--- src/rtl/pc_unit_if.sv ---
// ============================================================================
// Module   : pc_unit_if
// Brief    : Fetch-control bundle between decoder/ALU and the program counter.
// Revision : 1.0 - initial release
// ============================================================================
`default_nettype none

interface pc_unit_if #(
  parameter int XLEN      = 32,
  parameter int RAS_DEPTH = 4
);
  localparam int c_CNT_W = $clog2(RAS_DEPTH) + 1;

  logic              stall;
  logic              excp;
  logic              eret;
  logic [2:0]        kind;
  logic [2:0]        cond;
  logic [XLEN-1:0]   cmp_val;
  logic [15:0]       imm;
  logic [25:0]       idx;
  logic [XLEN-1:0]   reg_target;

  logic [XLEN-1:0]   pc;
  logic [XLEN-1:0]   link;
  logic [XLEN-1:0]   epc;
  logic [c_CNT_W-1:0] ras_count;
  logic              taken;
  logic              ras_err;
  logic              misalign;

  modport master (
    output stall, excp, eret, kind, cond, cmp_val, imm, idx, reg_target,
    input  pc, link, epc, ras_count, taken, ras_err, misalign
  );

  modport slave (
    input  stall, excp, eret, kind, cond, cmp_val, imm, idx, reg_target,
    output pc, link, epc, ras_count, taken, ras_err, misalign
  );
endinterface

`default_nettype wire

--- src/rtl/pc_unit.sv ---
// ============================================================================
// Module   : pc_unit
// Brief    : CPU32 program counter with stall, exception PC and circular RAS.
// Revision : 1.0 - initial release
// ============================================================================
`default_nettype none

module pc_unit #(
  parameter int              XLEN       = 32,
  parameter logic [XLEN-1:0] START_ADRS = 32'h0000_0000,
  parameter logic [XLEN-1:0] EXCP_ADRS  = 32'h0000_0080,
  parameter int              RAS_DEPTH  = 4
) (
  input  wire         clk_cpu,
  input  wire         reset,
  pc_unit_if.slave    bus
);

  localparam int c_PTR_W = $clog2(RAS_DEPTH);
  localparam int c_CNT_W = c_PTR_W + 1;
  localparam logic [c_CNT_W-1:0] c_FULL = c_CNT_W'(RAS_DEPTH);

  localparam logic [2:0] c_K_SEQ   = 3'd0;
  localparam logic [2:0] c_K_BR    = 3'd1;
  localparam logic [2:0] c_K_JMP   = 3'd2;
  localparam logic [2:0] c_K_JR    = 3'd3;
  localparam logic [2:0] c_K_CALL  = 3'd4;
  localparam logic [2:0] c_K_CALLR = 3'd5;
  localparam logic [2:0] c_K_RET   = 3'd6;

  localparam logic [2:0] c_C_EQ  = 3'd0;
  localparam logic [2:0] c_C_NE  = 3'd1;
  localparam logic [2:0] c_C_LEZ = 3'd2;
  localparam logic [2:0] c_C_GTZ = 3'd3;
  localparam logic [2:0] c_C_LTZ = 3'd4;
  localparam logic [2:0] c_C_GEZ = 3'd5;

  logic [XLEN-1:0]    r_pc;
  logic [XLEN-1:0]    r_epc;
  logic [XLEN-1:0]    r_ras [RAS_DEPTH];
  logic [c_PTR_W-1:0] r_ptr;
  logic [c_CNT_W-1:0] r_count;
  logic               r_taken;
  logic               r_ras_err;
  logic               r_misalign;

  logic [XLEN-1:0]    w_next;
  logic [XLEN-1:0]    w_brnc;
  logic [XLEN-1:0]    w_jmp;
  logic [XLEN-1:0]    w_pop_val;
  logic               w_neg;
  logic               w_zero;
  logic               w_cond_true;
  logic               w_reg_jmp;
  logic [XLEN-1:0]    w_pc_nxt;
  logic [XLEN-1:0]    w_epc_nxt;
  logic               w_push;
  logic               w_pop;
  logic               w_taken;
  logic               w_ras_err;
  logic               w_misalign;

  assign w_next    = r_pc + XLEN'(4);
  assign w_brnc    = w_next + {{(XLEN-18){bus.imm[15]}}, bus.imm, 2'b00};
  assign w_pop_val = r_ras[r_ptr - c_PTR_W'(1)];
  assign w_neg     = bus.cmp_val[XLEN-1];
  assign w_zero    = (bus.cmp_val == '0);

  // Jump target keeps the current 256 MB region when XLEN leaves bits above the index.
  generate
    if (XLEN > 28) begin : g_jmp_hi
      assign w_jmp = {r_pc[XLEN-1:28], bus.idx, 2'b00};
    end else begin : g_jmp_lo
      assign w_jmp = {bus.idx, 2'b00};
    end
  endgenerate

  always_comb begin
    w_cond_true = 1'b0;
    case (bus.cond)
      c_C_EQ:  w_cond_true = w_zero;
      c_C_NE:  w_cond_true = !w_zero;
      c_C_LEZ: w_cond_true = w_neg || w_zero;
      c_C_GTZ: w_cond_true = !w_neg && !w_zero;
      c_C_LTZ: w_cond_true = w_neg;
      c_C_GEZ: w_cond_true = !w_neg;
      default: w_cond_true = 1'b0;
    endcase
  end

  always_comb begin
    w_pc_nxt   = w_next;
    w_epc_nxt  = r_epc;
    w_push     = 1'b0;
    w_pop      = 1'b0;
    w_taken    = 1'b0;
    w_ras_err  = 1'b0;
    w_misalign = 1'b0;
    w_reg_jmp  = 1'b0;

    if (bus.excp) begin
      w_pc_nxt  = EXCP_ADRS;
      w_epc_nxt = r_pc;
      w_taken   = 1'b1;
    end else if (bus.stall) begin
      w_pc_nxt = r_pc;
    end else if (bus.eret) begin
      w_pc_nxt = r_epc;
      w_taken  = 1'b1;
    end else begin
      case (bus.kind)
        c_K_BR: begin
          if (w_cond_true) begin
            w_pc_nxt = w_brnc;
            w_taken  = 1'b1;
          end
        end
        c_K_JMP: begin
          w_pc_nxt = w_jmp;
          w_taken  = 1'b1;
        end
        c_K_JR: begin
          w_reg_jmp = 1'b1;
        end
        c_K_CALL: begin
          w_pc_nxt = w_jmp;
          w_taken  = 1'b1;
          w_push   = 1'b1;
        end
        c_K_CALLR: begin
          w_reg_jmp = 1'b1;
          w_push    = 1'b1;
        end
        c_K_RET: begin
          if (r_count != '0) begin
            w_pc_nxt = w_pop_val;
            w_taken  = 1'b1;
            w_pop    = 1'b1;
          end else begin
            w_reg_jmp = 1'b1;
            w_ras_err = 1'b1;
          end
        end
        default: begin
          w_pc_nxt = w_next;
        end
      endcase

      // A misaligned register target traps instead of jumping and suppresses the push.
      if (w_reg_jmp) begin
        w_taken = 1'b1;
        if (bus.reg_target[1:0] != 2'b00) begin
          w_pc_nxt   = EXCP_ADRS;
          w_epc_nxt  = r_pc;
          w_misalign = 1'b1;
          w_push     = 1'b0;
        end else begin
          w_pc_nxt = bus.reg_target;
        end
      end
    end
  end

  always_ff @(posedge clk_cpu) begin
    if (reset) begin
      r_pc       <= START_ADRS;
      r_epc      <= '0;
      r_ptr      <= '0;
      r_count    <= '0;
      r_taken    <= 1'b0;
      r_ras_err  <= 1'b0;
      r_misalign <= 1'b0;
    end else begin
      r_pc       <= w_pc_nxt;
      r_epc      <= w_epc_nxt;
      r_taken    <= w_taken;
      r_ras_err  <= w_ras_err;
      r_misalign <= w_misalign;
      if (w_push) begin
        r_ptr <= r_ptr + c_PTR_W'(1);
        if (r_count != c_FULL) begin
          r_count <= r_count + c_CNT_W'(1);
        end
      end else if (w_pop) begin
        r_ptr   <= r_ptr - c_PTR_W'(1);
        r_count <= r_count - c_CNT_W'(1);
      end
    end
  end

  // When full, the pointer has wrapped onto the oldest entry, so a push overwrites it.
  always_ff @(posedge clk_cpu) begin
    if (!reset && w_push) begin
      r_ras[r_ptr] <= w_next;
    end
  end

  assign bus.pc        = r_pc;
  assign bus.link      = w_next;
  assign bus.epc       = r_epc;
  assign bus.ras_count = r_count;
  assign bus.taken     = r_taken;
  assign bus.ras_err   = r_ras_err;
  assign bus.misalign  = r_misalign;

endmodule

`default_nettype wire

--- src/flat_wrapper.sv ---
// flat-port wrapper written by rule: the top's interface ports become plain ports
module pc_unit_flat 
#(
  parameter int              XLEN       = 32,
  parameter logic [XLEN-1:0] START_ADRS = 32'h0000_0000,
  parameter logic [XLEN-1:0] EXCP_ADRS  = 32'h0000_0080,
  parameter int              RAS_DEPTH  = 4
)
  (clk_cpu, reset, bus_stall, bus_excp, bus_eret, bus_kind, bus_cond, bus_cmp_val, bus_imm, bus_idx, bus_reg_target, bus_pc, bus_link, bus_epc, bus_ras_count, bus_taken, bus_ras_err, bus_misalign);
  pc_unit_if #(.XLEN(XLEN), .RAS_DEPTH(RAS_DEPTH)) bus_i ();
  input  wire clk_cpu;
  input  wire reset;
  input wire logic [$bits(bus_i.stall)-1:0] bus_stall;
  input wire logic [$bits(bus_i.excp)-1:0] bus_excp;
  input wire logic [$bits(bus_i.eret)-1:0] bus_eret;
  input wire logic [$bits(bus_i.kind)-1:0] bus_kind;
  input wire logic [$bits(bus_i.cond)-1:0] bus_cond;
  input wire logic [$bits(bus_i.cmp_val)-1:0] bus_cmp_val;
  input wire logic [$bits(bus_i.imm)-1:0] bus_imm;
  input wire logic [$bits(bus_i.idx)-1:0] bus_idx;
  input wire logic [$bits(bus_i.reg_target)-1:0] bus_reg_target;
  output wire logic [$bits(bus_i.pc)-1:0] bus_pc;
  output wire logic [$bits(bus_i.link)-1:0] bus_link;
  output wire logic [$bits(bus_i.epc)-1:0] bus_epc;
  output wire logic [$bits(bus_i.ras_count)-1:0] bus_ras_count;
  output wire logic [$bits(bus_i.taken)-1:0] bus_taken;
  output wire logic [$bits(bus_i.ras_err)-1:0] bus_ras_err;
  output wire logic [$bits(bus_i.misalign)-1:0] bus_misalign;
  assign bus_i.stall = bus_stall;
  assign bus_i.excp = bus_excp;
  assign bus_i.eret = bus_eret;
  assign bus_i.kind = bus_kind;
  assign bus_i.cond = bus_cond;
  assign bus_i.cmp_val = bus_cmp_val;
  assign bus_i.imm = bus_imm;
  assign bus_i.idx = bus_idx;
  assign bus_i.reg_target = bus_reg_target;
  assign bus_pc = bus_i.pc;
  assign bus_link = bus_i.link;
  assign bus_epc = bus_i.epc;
  assign bus_ras_count = bus_i.ras_count;
  assign bus_taken = bus_i.taken;
  assign bus_ras_err = bus_i.ras_err;
  assign bus_misalign = bus_i.misalign;
  pc_unit #(.XLEN(XLEN), .START_ADRS(START_ADRS), .EXCP_ADRS(EXCP_ADRS), .RAS_DEPTH(RAS_DEPTH)) u_core (.clk_cpu(clk_cpu), .reset(reset), .bus(bus_i));
endmodule
--- config.mk ---
export PLATFORM = ihp-sg13g2
export DESIGN_NAME = pc_unit_flat
export DESIGN_NICKNAME = d
export VERILOG_FILES = /design/src/rtl/pc_unit_if.sv /design/src/rtl/pc_unit.sv /design/src/flat_wrapper.sv
export SDC_FILE = /design/constraint.sdc
export NUM_CORES = 1
export LEC_CHECK = 0
export ABC_AREA = 1
export BUFFER_PORTS_ARGS = -buffer_cell sg13g2_buf_4
export CORE_UTILIZATION = 35
export CTS_CLUSTER_SIZE = 5
export DETAILED_ROUTE_END_ITERATION = 10
export PLACE_DENSITY = 0.66
export SKIP_LAST_GASP = 1
export SLEW_MARGIN = 20
export SYNTH_ARGS = -nofsm -noshare
export SYNTH_HDL_FRONTEND = slang
export SYNTH_SLANG_ARGS = --single-unit
export TNS_END_PERCENT = 1
--- constraint.sdc ---
create_clock -name clk_cpu -period 6.6 [get_ports clk_cpu]
set_clock_uncertainty 0.15 [all_clocks]
set_input_delay 1.32 -clock clk_cpu [delete_from_list [all_inputs] [get_ports clk_cpu]]
set_output_delay 1.32 -clock clk_cpu [all_outputs]
set_load 0.005 [all_outputs]
==> run_results.csv, run 1 <==
group,metric,value,unit
placement,hpwl,46.56,mm
global_routing,grt_usage,9.601,%
detailed_routing,drtIter0Drc,697,
floorplan,die_h,278.8,µm
clock_tree,clockBufferDepth,3,
detailed_routing,route.detailed.drc,0,
run_status,status,"complete, but fails checks",
floorplan,dieArea,77740,µm²
global_routing,antenna_found_initial,0,
timing,setup_viol,0,
setup_path,worst-setup-path-type,"reg2out",
pwr,p_leak,2.126,µW
timing,period_needed,5.122,ns
timing,rsz0062_at_grt,"no",
timing,setup_tns,0,ns
setup_path,end_kind,"primary output",
global_routing,grt_first_pass_wirelength,85.51,mm
pwr,peakVddDrop,3952,µV
setup_path,crit_path_start,"u_core.bus.pc[3]",
clock_tree,cts_hold_buffers,0,
detailed_routing,avgViaCountPerCell,6.084,
detailed_routing,totalWireLength,57.18,mm
timing,drv_fanout,1,
min_path,hold_class,"reg2reg",
cells_and_area,finalNetCount,2063,
logic_synthesis,synth_top_area_cell,"dfrbpq_1",
clock_tree,cts_made_buffers,49,
detailed_routing,first_pass_iters,5,
timing,fin_crit_sh,77.60,%
logic_synthesis,synth_top_area_share,47.10,%
cells_and_area,fillCellCount,3607,
pwr,p_per_area,118.2,nW/µm²
global_routing,grt_max_degree,17,
global_routing,first_global_vias,11622,
setup_path,cp.arrival,3.65,ns
clock_tree,clock-sinks,200,
floorplan,num_rows,64,
logic_synthesis,synth.avg_cell_area,14.30,µm²
setup_path,cp_max_fo,6,
clock_tree,cts_tree,"done",
floorplan,taps,0,
clock_tree,ctsRootBufferMaster,"buf_8",
logic_synthesis,synth_area_leaders,"dfrbpq_1, a21oi_1, nor2_1",
cells_and_area,final_cell_mix,"a21oi_1, buf_4, dfrbpq_1, tiehi, nor2_1",
setup_path,reg2reg_from,"u_core.bus.pc[3]",
setup_path,cp-start-kind,"register",
detailed_routing,ant_nets,0,
setup_path,path_cells,"nand3_1, nor2_2, nand3_1, nor2_1, nand3_1, nor2_2, nand3_1, nand2b_1, nor2_2, nand3_1, nor2_2, nand3_1, nor2_2, nand3_1, nand2b_2, nor2_2, nand2_2, nor2_1, nand2_2, nor2_2, nand2_2, xnor2_1, buf_4",
placement,portBuffers,218,
logic_synthesis,yosysSeqAreaShare,47.10,%
logic_synthesis,ys_ff_latch,200,
floorplan,design.core.area,58870,µm²
clock_tree,cts.clk_slew.worst_paths,0.03,ns
run_status,failed_checks,"fanout limit",
global_routing,grt_overflow,0,
cells_and_area,area_growth,30.29,%
clock_tree,h-tree-depth,5,
setup_path,cp.required,5.13,ns
timing,hold_viol,0,
cells_and_area,stdcell_area,27110,µm²
detailed_routing,vias,11875,
setup_path,worst_path_largest_cell_delay,0.25,ns
logic_synthesis,yosys_warnings,1,
clock_tree,clock_latency,0.38,ns
placement,gp_congestion,0.6204,
setup_path,slowest_stage,"dfrbpq_1",
cells_and_area,mostFrequentLayoutCell,"a21oi_1",
timing,finalMaxSlewViolations,0,
clock_tree,post-cts-setup-buffers,0,
floorplan,start_util,35.34,%
logic_synthesis,syn_inst,1455,
logic_synthesis,synth_cell_types,29,
logic_synthesis,synth_top_flop_cell,"dfrbpq_1",
timing,slew_headroom,83.16,%
flow_run,maxCapViolCount,0,
placement,place_area,25560,µm²
timing,fmax,195.3,MHz
timing,max_slew.worst_pin.slew,0.4222,ns
logic_synthesis,syn_area,20810,µm²
clock_tree,cts_resized,0,
floorplan,boundaryPins,219,
floorplan,die_x,278.8,µm
cells_and_area,antennaDiodeCount,0,
min_path,hp-start,"u_core.r_ras[0][4]",
detailed_routing,routedWlPerCell,29.29,µm
cells_and_area,drive_gt1_share,15.22,%
## synthesized netlist by cell type, drive strengths merged, types with 8 or more instances
library cell and count:
a21oi 266, xor2 12, a221oi 10, nor2b 12
nand2 178, nand2b 12, dfrbpq 200, buf 100
a22oi 94, nand4 25, nor2 176, inv 107
a21o 44, nand3 46, nor4 10, xnor2 36
o21ai 109, and2 8
## path summary, 6_finish.rpt
path	to	slack, ns	cells after the start
setup / recovery	bus_link[31]	1.48	23
hold / removal	u_core.r_ras[0][4]	0.14	2
setup reg to reg	u_core.bus.pc[31]	2.47	35
hold reg to reg	u_core.r_ras[0][4]	0.14	2
## registers in the layout, indices dropped and copies added (netlist names)
register and count:
u_core.r_ras 128, u_core.bus.epc 32, u_core.bus.pc 32, u_core.bus.ras_count 3, u_core.r_ptr 2, u_core.bus.misalign 1
u_core.bus.ras_err 1, u_core.bus.taken 1
## cell families (layout without fill, tap and decap cells)
logic type | after synthesis | after routing | synth area share (%)
xor gates and xnor gates | 48 | 48 | 3.349
buffers and inverters | 207 | 505 | 6.419
and+or+nand+nor | 476 | 476 | 18.44
DFF | 200 | 200 | 47.10
AOI/OAI and AO/OA | 523 | 523 | 24.66
other | 1 | 200 | 0.03489
## per-stage QoR
| stage | utilization, % | hold slack, ns | setup WS [ns] | total power (µW) | std cells |
|---|---|---|---|---|---|
| detailed placement | 43.42 | 0.1329 | 1.890 | 2093 | 1895 |
| global route | 46.05 | 0.1558 | 1.031 | 3307 | 1952 |
| floorplan | - | 0.1182 | 2.568 | 1949 | 1654 |
| finish | 46.05 | 0.1403 | 1.478 | 3205 | 1952 |
| CTS | 46.05 | 0.1414 | 1.463 | 3210 | 1952 |
| global placement | 43.42 | 0.1293 | 2.006 | 2086 | 1895 |
## report_power, final
part / internal [µW] / switching (µW)
Combinational: 126 / 177
Sequential: 1750 / 33.1
Clock: 724 / 397
## layout make-up
type | instances | area (µm²) | area share, %
clock inverter | 8 | 43.55 | 0.1606
timing repair buffer | 341 | 4057 | 14.96
tie | 200 | 1452 | 5.354
multi-input combinational | 1047 | 9667 | 35.66
inverter | 107 | 589.7 | 2.175
sequential | 200 | 9798 | 36.14
clock buffer | 49 | 1504 | 5.548
## worst max-delay path, delay by kind of cell (launching register included)
family        cells  cell delay, ns
xor+xnor          1            0.19
simple gates     21            2.66
buf+inv           1            0.16
flops             1            0.25
## routing by layer
| metal | global-route usage [%] | share of wire (%) | wire length [µm] | vias up |
|---|---|---|---|---|
| Metal1 | - | - | - | 5960 |
| Metal2 | 23.93 | 51 | 29210 | 5583 |
| Metal3 | 15.29 | 45 | 25490 | 326 |
| Metal4 | 0 | 4.3 | 2460 | 6 |
| Metal5 | 0 | 0.044 | 25 | - |
Power figures use the tool's default switching activity.
==> inputs of run 2 (changes only) <==
Settings changed: PLACE_DENSITY 0.66 to 0.68.
Clock period 6.6 ns to 4.3 ns, I/O delays scaled along.
==> run_results.csv, run 2 (synthesis gave the netlist of run 1 again) <==
group,metric,value,unit
floorplan,design.core.area,58870,µm²
floorplan,start_util,35.34,%
global_routing,grt_overflow,0,
timing,drv_fanout,1,
min_path,hp-start,"u_core.r_ras[0][8]",
clock_tree,ctsRootBufferMaster,"buf_8",
placement,hpwl,45.85,mm
floorplan,die_x,278.8,µm
timing,period_needed,4.147,ns
setup_path,end_kind,"primary output",
timing,finalMaxSlewViolations,0,
cells_and_area,mostFrequentLayoutCell,"a21oi_1",
floorplan,boundaryPins,219,
placement,post-place-cells,1903,
setup_path,rr_worst_depth,36,
setup_path,worst_path_largest_cell_delay,0.20,ns
cells_and_area,instances_no_fill,1982,
timing,fmax,241.1,MHz
run_status,status,"complete, but fails checks",
detailed_routing,vias,12055,
flow_run,maxCapViolCount,0,
clock_tree,clockBufferDepth,3,
cells_and_area,area_growth,31.44,%
clock_tree,cts_made_buffers,49,
pwr,peakVddDrop,3635,µV
detailed_routing,route.detailed.drc,0,
setup_path,cp_max_fo,4,
setup_path,worst-setup-path-type,"reg2out",
run_status,failed_checks,"fanout limit",
clock_tree,clock-sinks,200,
clock_tree,clock_latency,0.38,ns
cells_and_area,largest_reg_flops,128,
pwr,p_per_area,179.7,nW/µm²
floorplan,dieArea,77740,µm²
min_path,min_path_cells,2,
setup_path,cp-start-kind,"register",
setup_path,reg2reg_from,"u_core.bus.pc[4]",
timing,rsz0062_at_grt,"yes",
timing,slew_headroom,83.75,%
setup_path,cp.arrival,3.14,ns
clock_tree,cts.clk_slew.worst_paths,0.03,ns
pwr,p_leak,2.126,µW
timing,fin_crit_sh,96.45,%
placement,portBuffers,218,
cells_and_area,drive_gt1_share,15.34,%
setup_path,path_cells,"nand3_1, nor2_2, nand3_1, nor2_2, nand3_1, nor2_2, nand3_1, nand2b_2, nor2_2, nand3_1, nor2_2, nand3_1, nor2_2, nand3_1, nand2b_2, nor2_2, nand2_2, nor2_2, nand2_2, nor2_2, nand2_2, xnor2_1, buf_4",
detailed_routing,totalWireLength,56.33,mm
detailed_routing,avgViaCountPerCell,6.082,
cells_and_area,antennaDiodeCount,0,
floorplan,taps,0,
clock_tree,h-tree-depth,5,
global_routing,first_global_vias,11660,
detailed_routing,drtIter0Drc,738,
setup_path,slowest_stage,"dfrbpq_2",
cells_and_area,fillCellCount,3545,
timing,setup_tns,0,ns
timing,whs,0.1405,ns
min_path,hold_class,"reg2reg",
timing,setup_viol,0,
cells_and_area,stdcell_area,27350,µm²
global_routing,grt_max_degree,17,
placement,place_ws,0.2293,ns
setup_path,cp_common_cell,"nor2_2",
clock_tree,cts_hold_buffers,0,
placement,gp_congestion,0.6177,
global_routing,grt_first_pass_wirelength,83.88,mm
timing,max_slew.worst_pin.slew,0.4074,ns
setup_path,cp.required,3.29,ns
setup_path,crit_path_start,"u_core.bus.pc[4]",
cells_and_area,top_register,"u_core.r_ras",
timing,worst_slack,0.1526,ns
detailed_routing,ant_nets,0,
cells_and_area,final_cell_mix,"a21oi_1, buf_4, tiehi",
detailed_routing,first_pass_iters,5,
cells_and_area,finalNetCount,2093,
timing,hold_viol,0,
floorplan,num_rows,64,
placement,place_area,25620,µm²
clock_tree,cts_tree,"done",
global_routing,grt_usage,9.349,%
global_routing,antenna_found_initial,0,
detailed_routing,routedWlPerCell,28.42,µm
floorplan,die_h,278.8,µm
run 2: cell types whose count changed in the layout (fill, tap and decap cells not counted), sizes merged:
cell	before	now
buf	390	420
run 2: path summary, 6_finish.rpt:
check / slack (ns) / end
hold reg to reg: 0.14 / u_core.r_ras[0][8]
setup reg to reg: 0.50 / u_core.bus.pc[31]
hold / removal: 0.14 / u_core.r_ras[0][8]
setup / recovery: 0.15 / bus_link[31]
run 2: cell type report:
class | instances | area [µm²] | share of cell area [%]
clock buffers | 49 | 1504 | 5.500
repair buffers | 371 | 4278 | 15.64
tie cells | 200 | 1452 | 5.307
multi-input cells | 1047 | 9680 | 35.39
inverters | 107 | 589.7 | 2.156
clock inverters | 8 | 43.55 | 0.1592
flip-flops and latches | 200 | 9801 | 35.84
run 2: critical path: cells and delay by family, from the launching register on:
family / cells / cell delay, ns
flops: 1 / 0.20
buf+inv: 1 / 0.14
simple gates: 21 / 2.26
xor+xnor: 1 / 0.13
run 2: routing by layer:
metal / up-vias / track usage, % / part of all wire [%] / wire length, µm
Metal3: 387 / 14.82 / 44 / 25000
Metal1: 6019 / - / - / -
Metal4: 4 / 0.1331 / 4.4 / 2502
Metal5: - / 0 / 0.021 / 12
Metal2: 5645 / 23.25 / 51 / 28810
run 2: timing repair:
item,4_1_cts,5_1_grt
pin swaps,2,6
resized for setup,0,5
gates cloned,0,0
setup buffers,3,19
endpoints found under the setup margin,4,8
run 2: power breakdown:
part           total (µW)  internal (µW)  switching (µW)
clock                1720           1110             603
sequential           2730           2680            50.6
combinational         468            195             273
run 2: per-stage QoR:
step           power [µW]  util, %
2_1_floorplan        2992        -
3_3_place_gp         3202    43.53
3_5_place_dp         3212    43.53
4_1_cts              4921    46.19
5_1_grt              5067    46.45
6_report             4915    46.45
==> inputs of run 3 (changes only) <==
--- a/config.mk
+++ b/config.mk
@@ -8,8 +8,8 @@
 export ABC_AREA = 1
 export BUFFER_PORTS_ARGS = -buffer_cell sg13g2_buf_4
-export CORE_UTILIZATION = 35
+export CORE_UTILIZATION = 45
 export CTS_CLUSTER_SIZE = 5
 export DETAILED_ROUTE_END_ITERATION = 10
-export PLACE_DENSITY = 0.68
+export PLACE_DENSITY = 0.82
 export SKIP_LAST_GASP = 1
 export SLEW_MARGIN = 20
==> constraint.sdc (replaced) <==
create_clock -name clk_cpu -period 4.3 [get_ports clk_cpu]
set_clock_uncertainty 0.15 [all_clocks]
set_input_delay 0.215 -clock clk_cpu [delete_from_list [all_inputs] [get_ports clk_cpu]]
set_output_delay 0.215 -clock clk_cpu [all_outputs]
set_load 0.005 [all_outputs]
==> run_results.csv, run 3 (synthesis gave the netlist of run 1 again) <==
group,metric,value,unit
placement,place_area,25590,µm²
cells_and_area,utilization,61.09,%
min_path,min_path_cells,4,
floorplan,dieArea,62520,µm²
min_path,whs_endpoint,"u_core.bus.pc[21]",
floorplan,boundaryPins,219,
detailed_routing,avgViaCountPerCell,6.213,
detailed_routing,first_pass_iters,5,
min_path,hp-start,"bus_reg_target[21]",
floorplan,taps,0,
global_routing,first_global_vias,12018,
timing,setup_viol,0,
detailed_routing,route.detailed.drc,0,
setup_path,cp.arrival,4.14,ns
cells_and_area,final_cell_mix,"a21oi_1, buf_4, dfrbpq_1, tiehi, nor2_1",
setup_path,cp_common_cell,"nand3_1",
floorplan,die_x,250.0,µm
timing,drv_fanout,1,
flow_run,maxCapViolCount,0,
cells_and_area,mostFrequentLayoutCell,"a21oi_1",
detailed_routing,drtIter0Drc,973,
cells_and_area,seq_area,9798,µm²
pwr,peakVddDrop,4329,µV
placement,gp_congestion,0.6084,
setup_path,worst-setup-path-type,"reg2reg",
floorplan,start_util,45.81,%
cells_and_area,drive_gt1_share,15.07,%
cells_and_area,multi_input_area,9680,µm²
setup_path,critPathBufInv,1,
setup_path,critPathTopFamily,"simple AND/OR/NAND/NOR gates",
global_routing,grt_overflow,0,
clock_tree,cts.clk_slew.worst_paths,0.03,ns
clock_tree,clock_latency,0.37,ns
pwr,p_leak,1.299,µW
cells_and_area,finalNetCount,2108,
clock_tree,h-tree-depth,5,
global_routing,grt_first_pass_wirelength,84.10,mm
detailed_routing,wl_metal4,4.248,mm
detailed_routing,routedWlPerCell,28.12,µm
timing,max_slew.worst_pin.slew,0.4572,ns
setup_path,worstReg2RegEnd,"u_core.bus.pc[31]",
global_routing,grt_max_degree,17,
timing,period_needed,4.037,ns
setup_path,slowest_stage,"dfrbpq_1",
timing,setup_tns,0,ns
setup_path,reg2reg_from,"u_core.bus.pc[3]",
min_path,hold_class,"in2reg",
timing,hold_viol,0,
cells_and_area,stdcell_area,27750,µm²
floorplan,die_h,250.0,µm
clock_tree,clock-sinks,200,
cells_and_area,fillCellCount,2332,
global_routing,grt_usage,11.56,%
run_status,failed_checks,"fanout limit",
clock_tree,cts_made_buffers,49,
floorplan,design.core.area,45420,µm²
placement,portBuffers,218,
detailed_routing,wl_metal3,23.62,mm
setup_path,cp.required,4.40,ns
clock_tree,ctsRootBufferMaster,"buf_8",
clock_tree,clockBufferDepth,3,
timing,fin_crit_sh,93.89,%
pwr,p_per_area,177.4,nW/µm²
setup_path,ff2ff_setup_slack,0.26,ns
detailed_routing,totalWireLength,56.15,mm
global_routing,antenna_found_initial,0,
setup_path,rr_worst_depth,32,
run_status,status,"complete, but fails checks",
clock_tree,cts_tree,"done",
detailed_routing,ant_nets,0,
setup_path,end_kind,"register",
timing,fmax,247.7,MHz
setup_path,worst_path_largest_cell_delay,0.27,ns
setup_path,cp_max_fo,8,
cells_and_area,antennaDiodeCount,0,
cells_and_area,largest_reg_flops,128,
cells_and_area,top_register,"u_core.r_ras",
floorplan,num_rows,56,
cells_and_area,area_growth,33.35,%
detailed_routing,vias,12408,
detailed_routing,wl_metal2,28.24,mm
timing,slew_headroom,81.77,%
timing,finalMaxSlewViolations,0,
setup_path,cp-start-kind,"register",
placement,hpwl,44.78,mm
[run 3: layout make-up]
type,instances,share of cell area (%)
tie cells,200,5.231
repair buffers,386,16.87
multi-input cells,1047,34.89
clock buffers,49,5.421
inverters,107,2.125
flip-flops and latches,200,35.31
clock inverters,8,0.1569
[run 3: per-stage QoR]
stage	setup slack, ns	cells	hold slack (ns)	total power [µW]
finish	0.2627	1997	0.02478	4923
global route	-0.03754	1997	0.01058	5056
CTS	0.2275	1988	0.003431	4914
detailed placement	0.3024	1899	0.1323	3213
global placement	0.5027	1899	0.1286	3195
floorplan	0.9661	1654	0.1182	2992
[run 3: tightest hold or removal path, stage by stage]
cell     delay [ns]
buf_4          0.06
a21o_1         0.10
nand3_1        0.07
a21oi_1        0.06
[run 3: power breakdown]
group	internal, µW	switching (µW)
Clock	1110	585
Sequential	2680	53.0
Combinational	210	283
[run 3: routing by layer]
metal / global-route usage [%] / share of wire, %
Metal4: 0.8208 / 7.6
Metal2: 29.14 / 50
Metal5: 0 / 0.084
Metal3: 17.53 / 42
[run 3: what timing repair did]
item / in CTS / in global routing
endpoints found under the setup margin: 0 / 11
setup buffers: 0 / 9
endpoints found under the hold margin: 35 / 0
resized for setup: 0 / 3
hold buffers: 32 / 0
[run 3: worst max-delay path by stage]
stage / to / cells after the start / slack (ns) / start
floorplan: u_core.bus.pc[31] / 34 / 0.97 / u_core.bus.pc[2]
global placement: u_core.bus.pc[31] / 32 / 0.50 / u_core.bus.pc[3]
detailed placement: u_core.bus.pc[31] / 32 / 0.30 / u_core.bus.pc[3]
CTS: bus_link[31] / 23 / 0.23 / u_core.bus.pc[3]
global route: u_core.bus.pc[31] / 33 / -0.04 / u_core.bus.pc[3]
finish: u_core.bus.pc[31] / 32 / 0.26 / u_core.bus.pc[3]
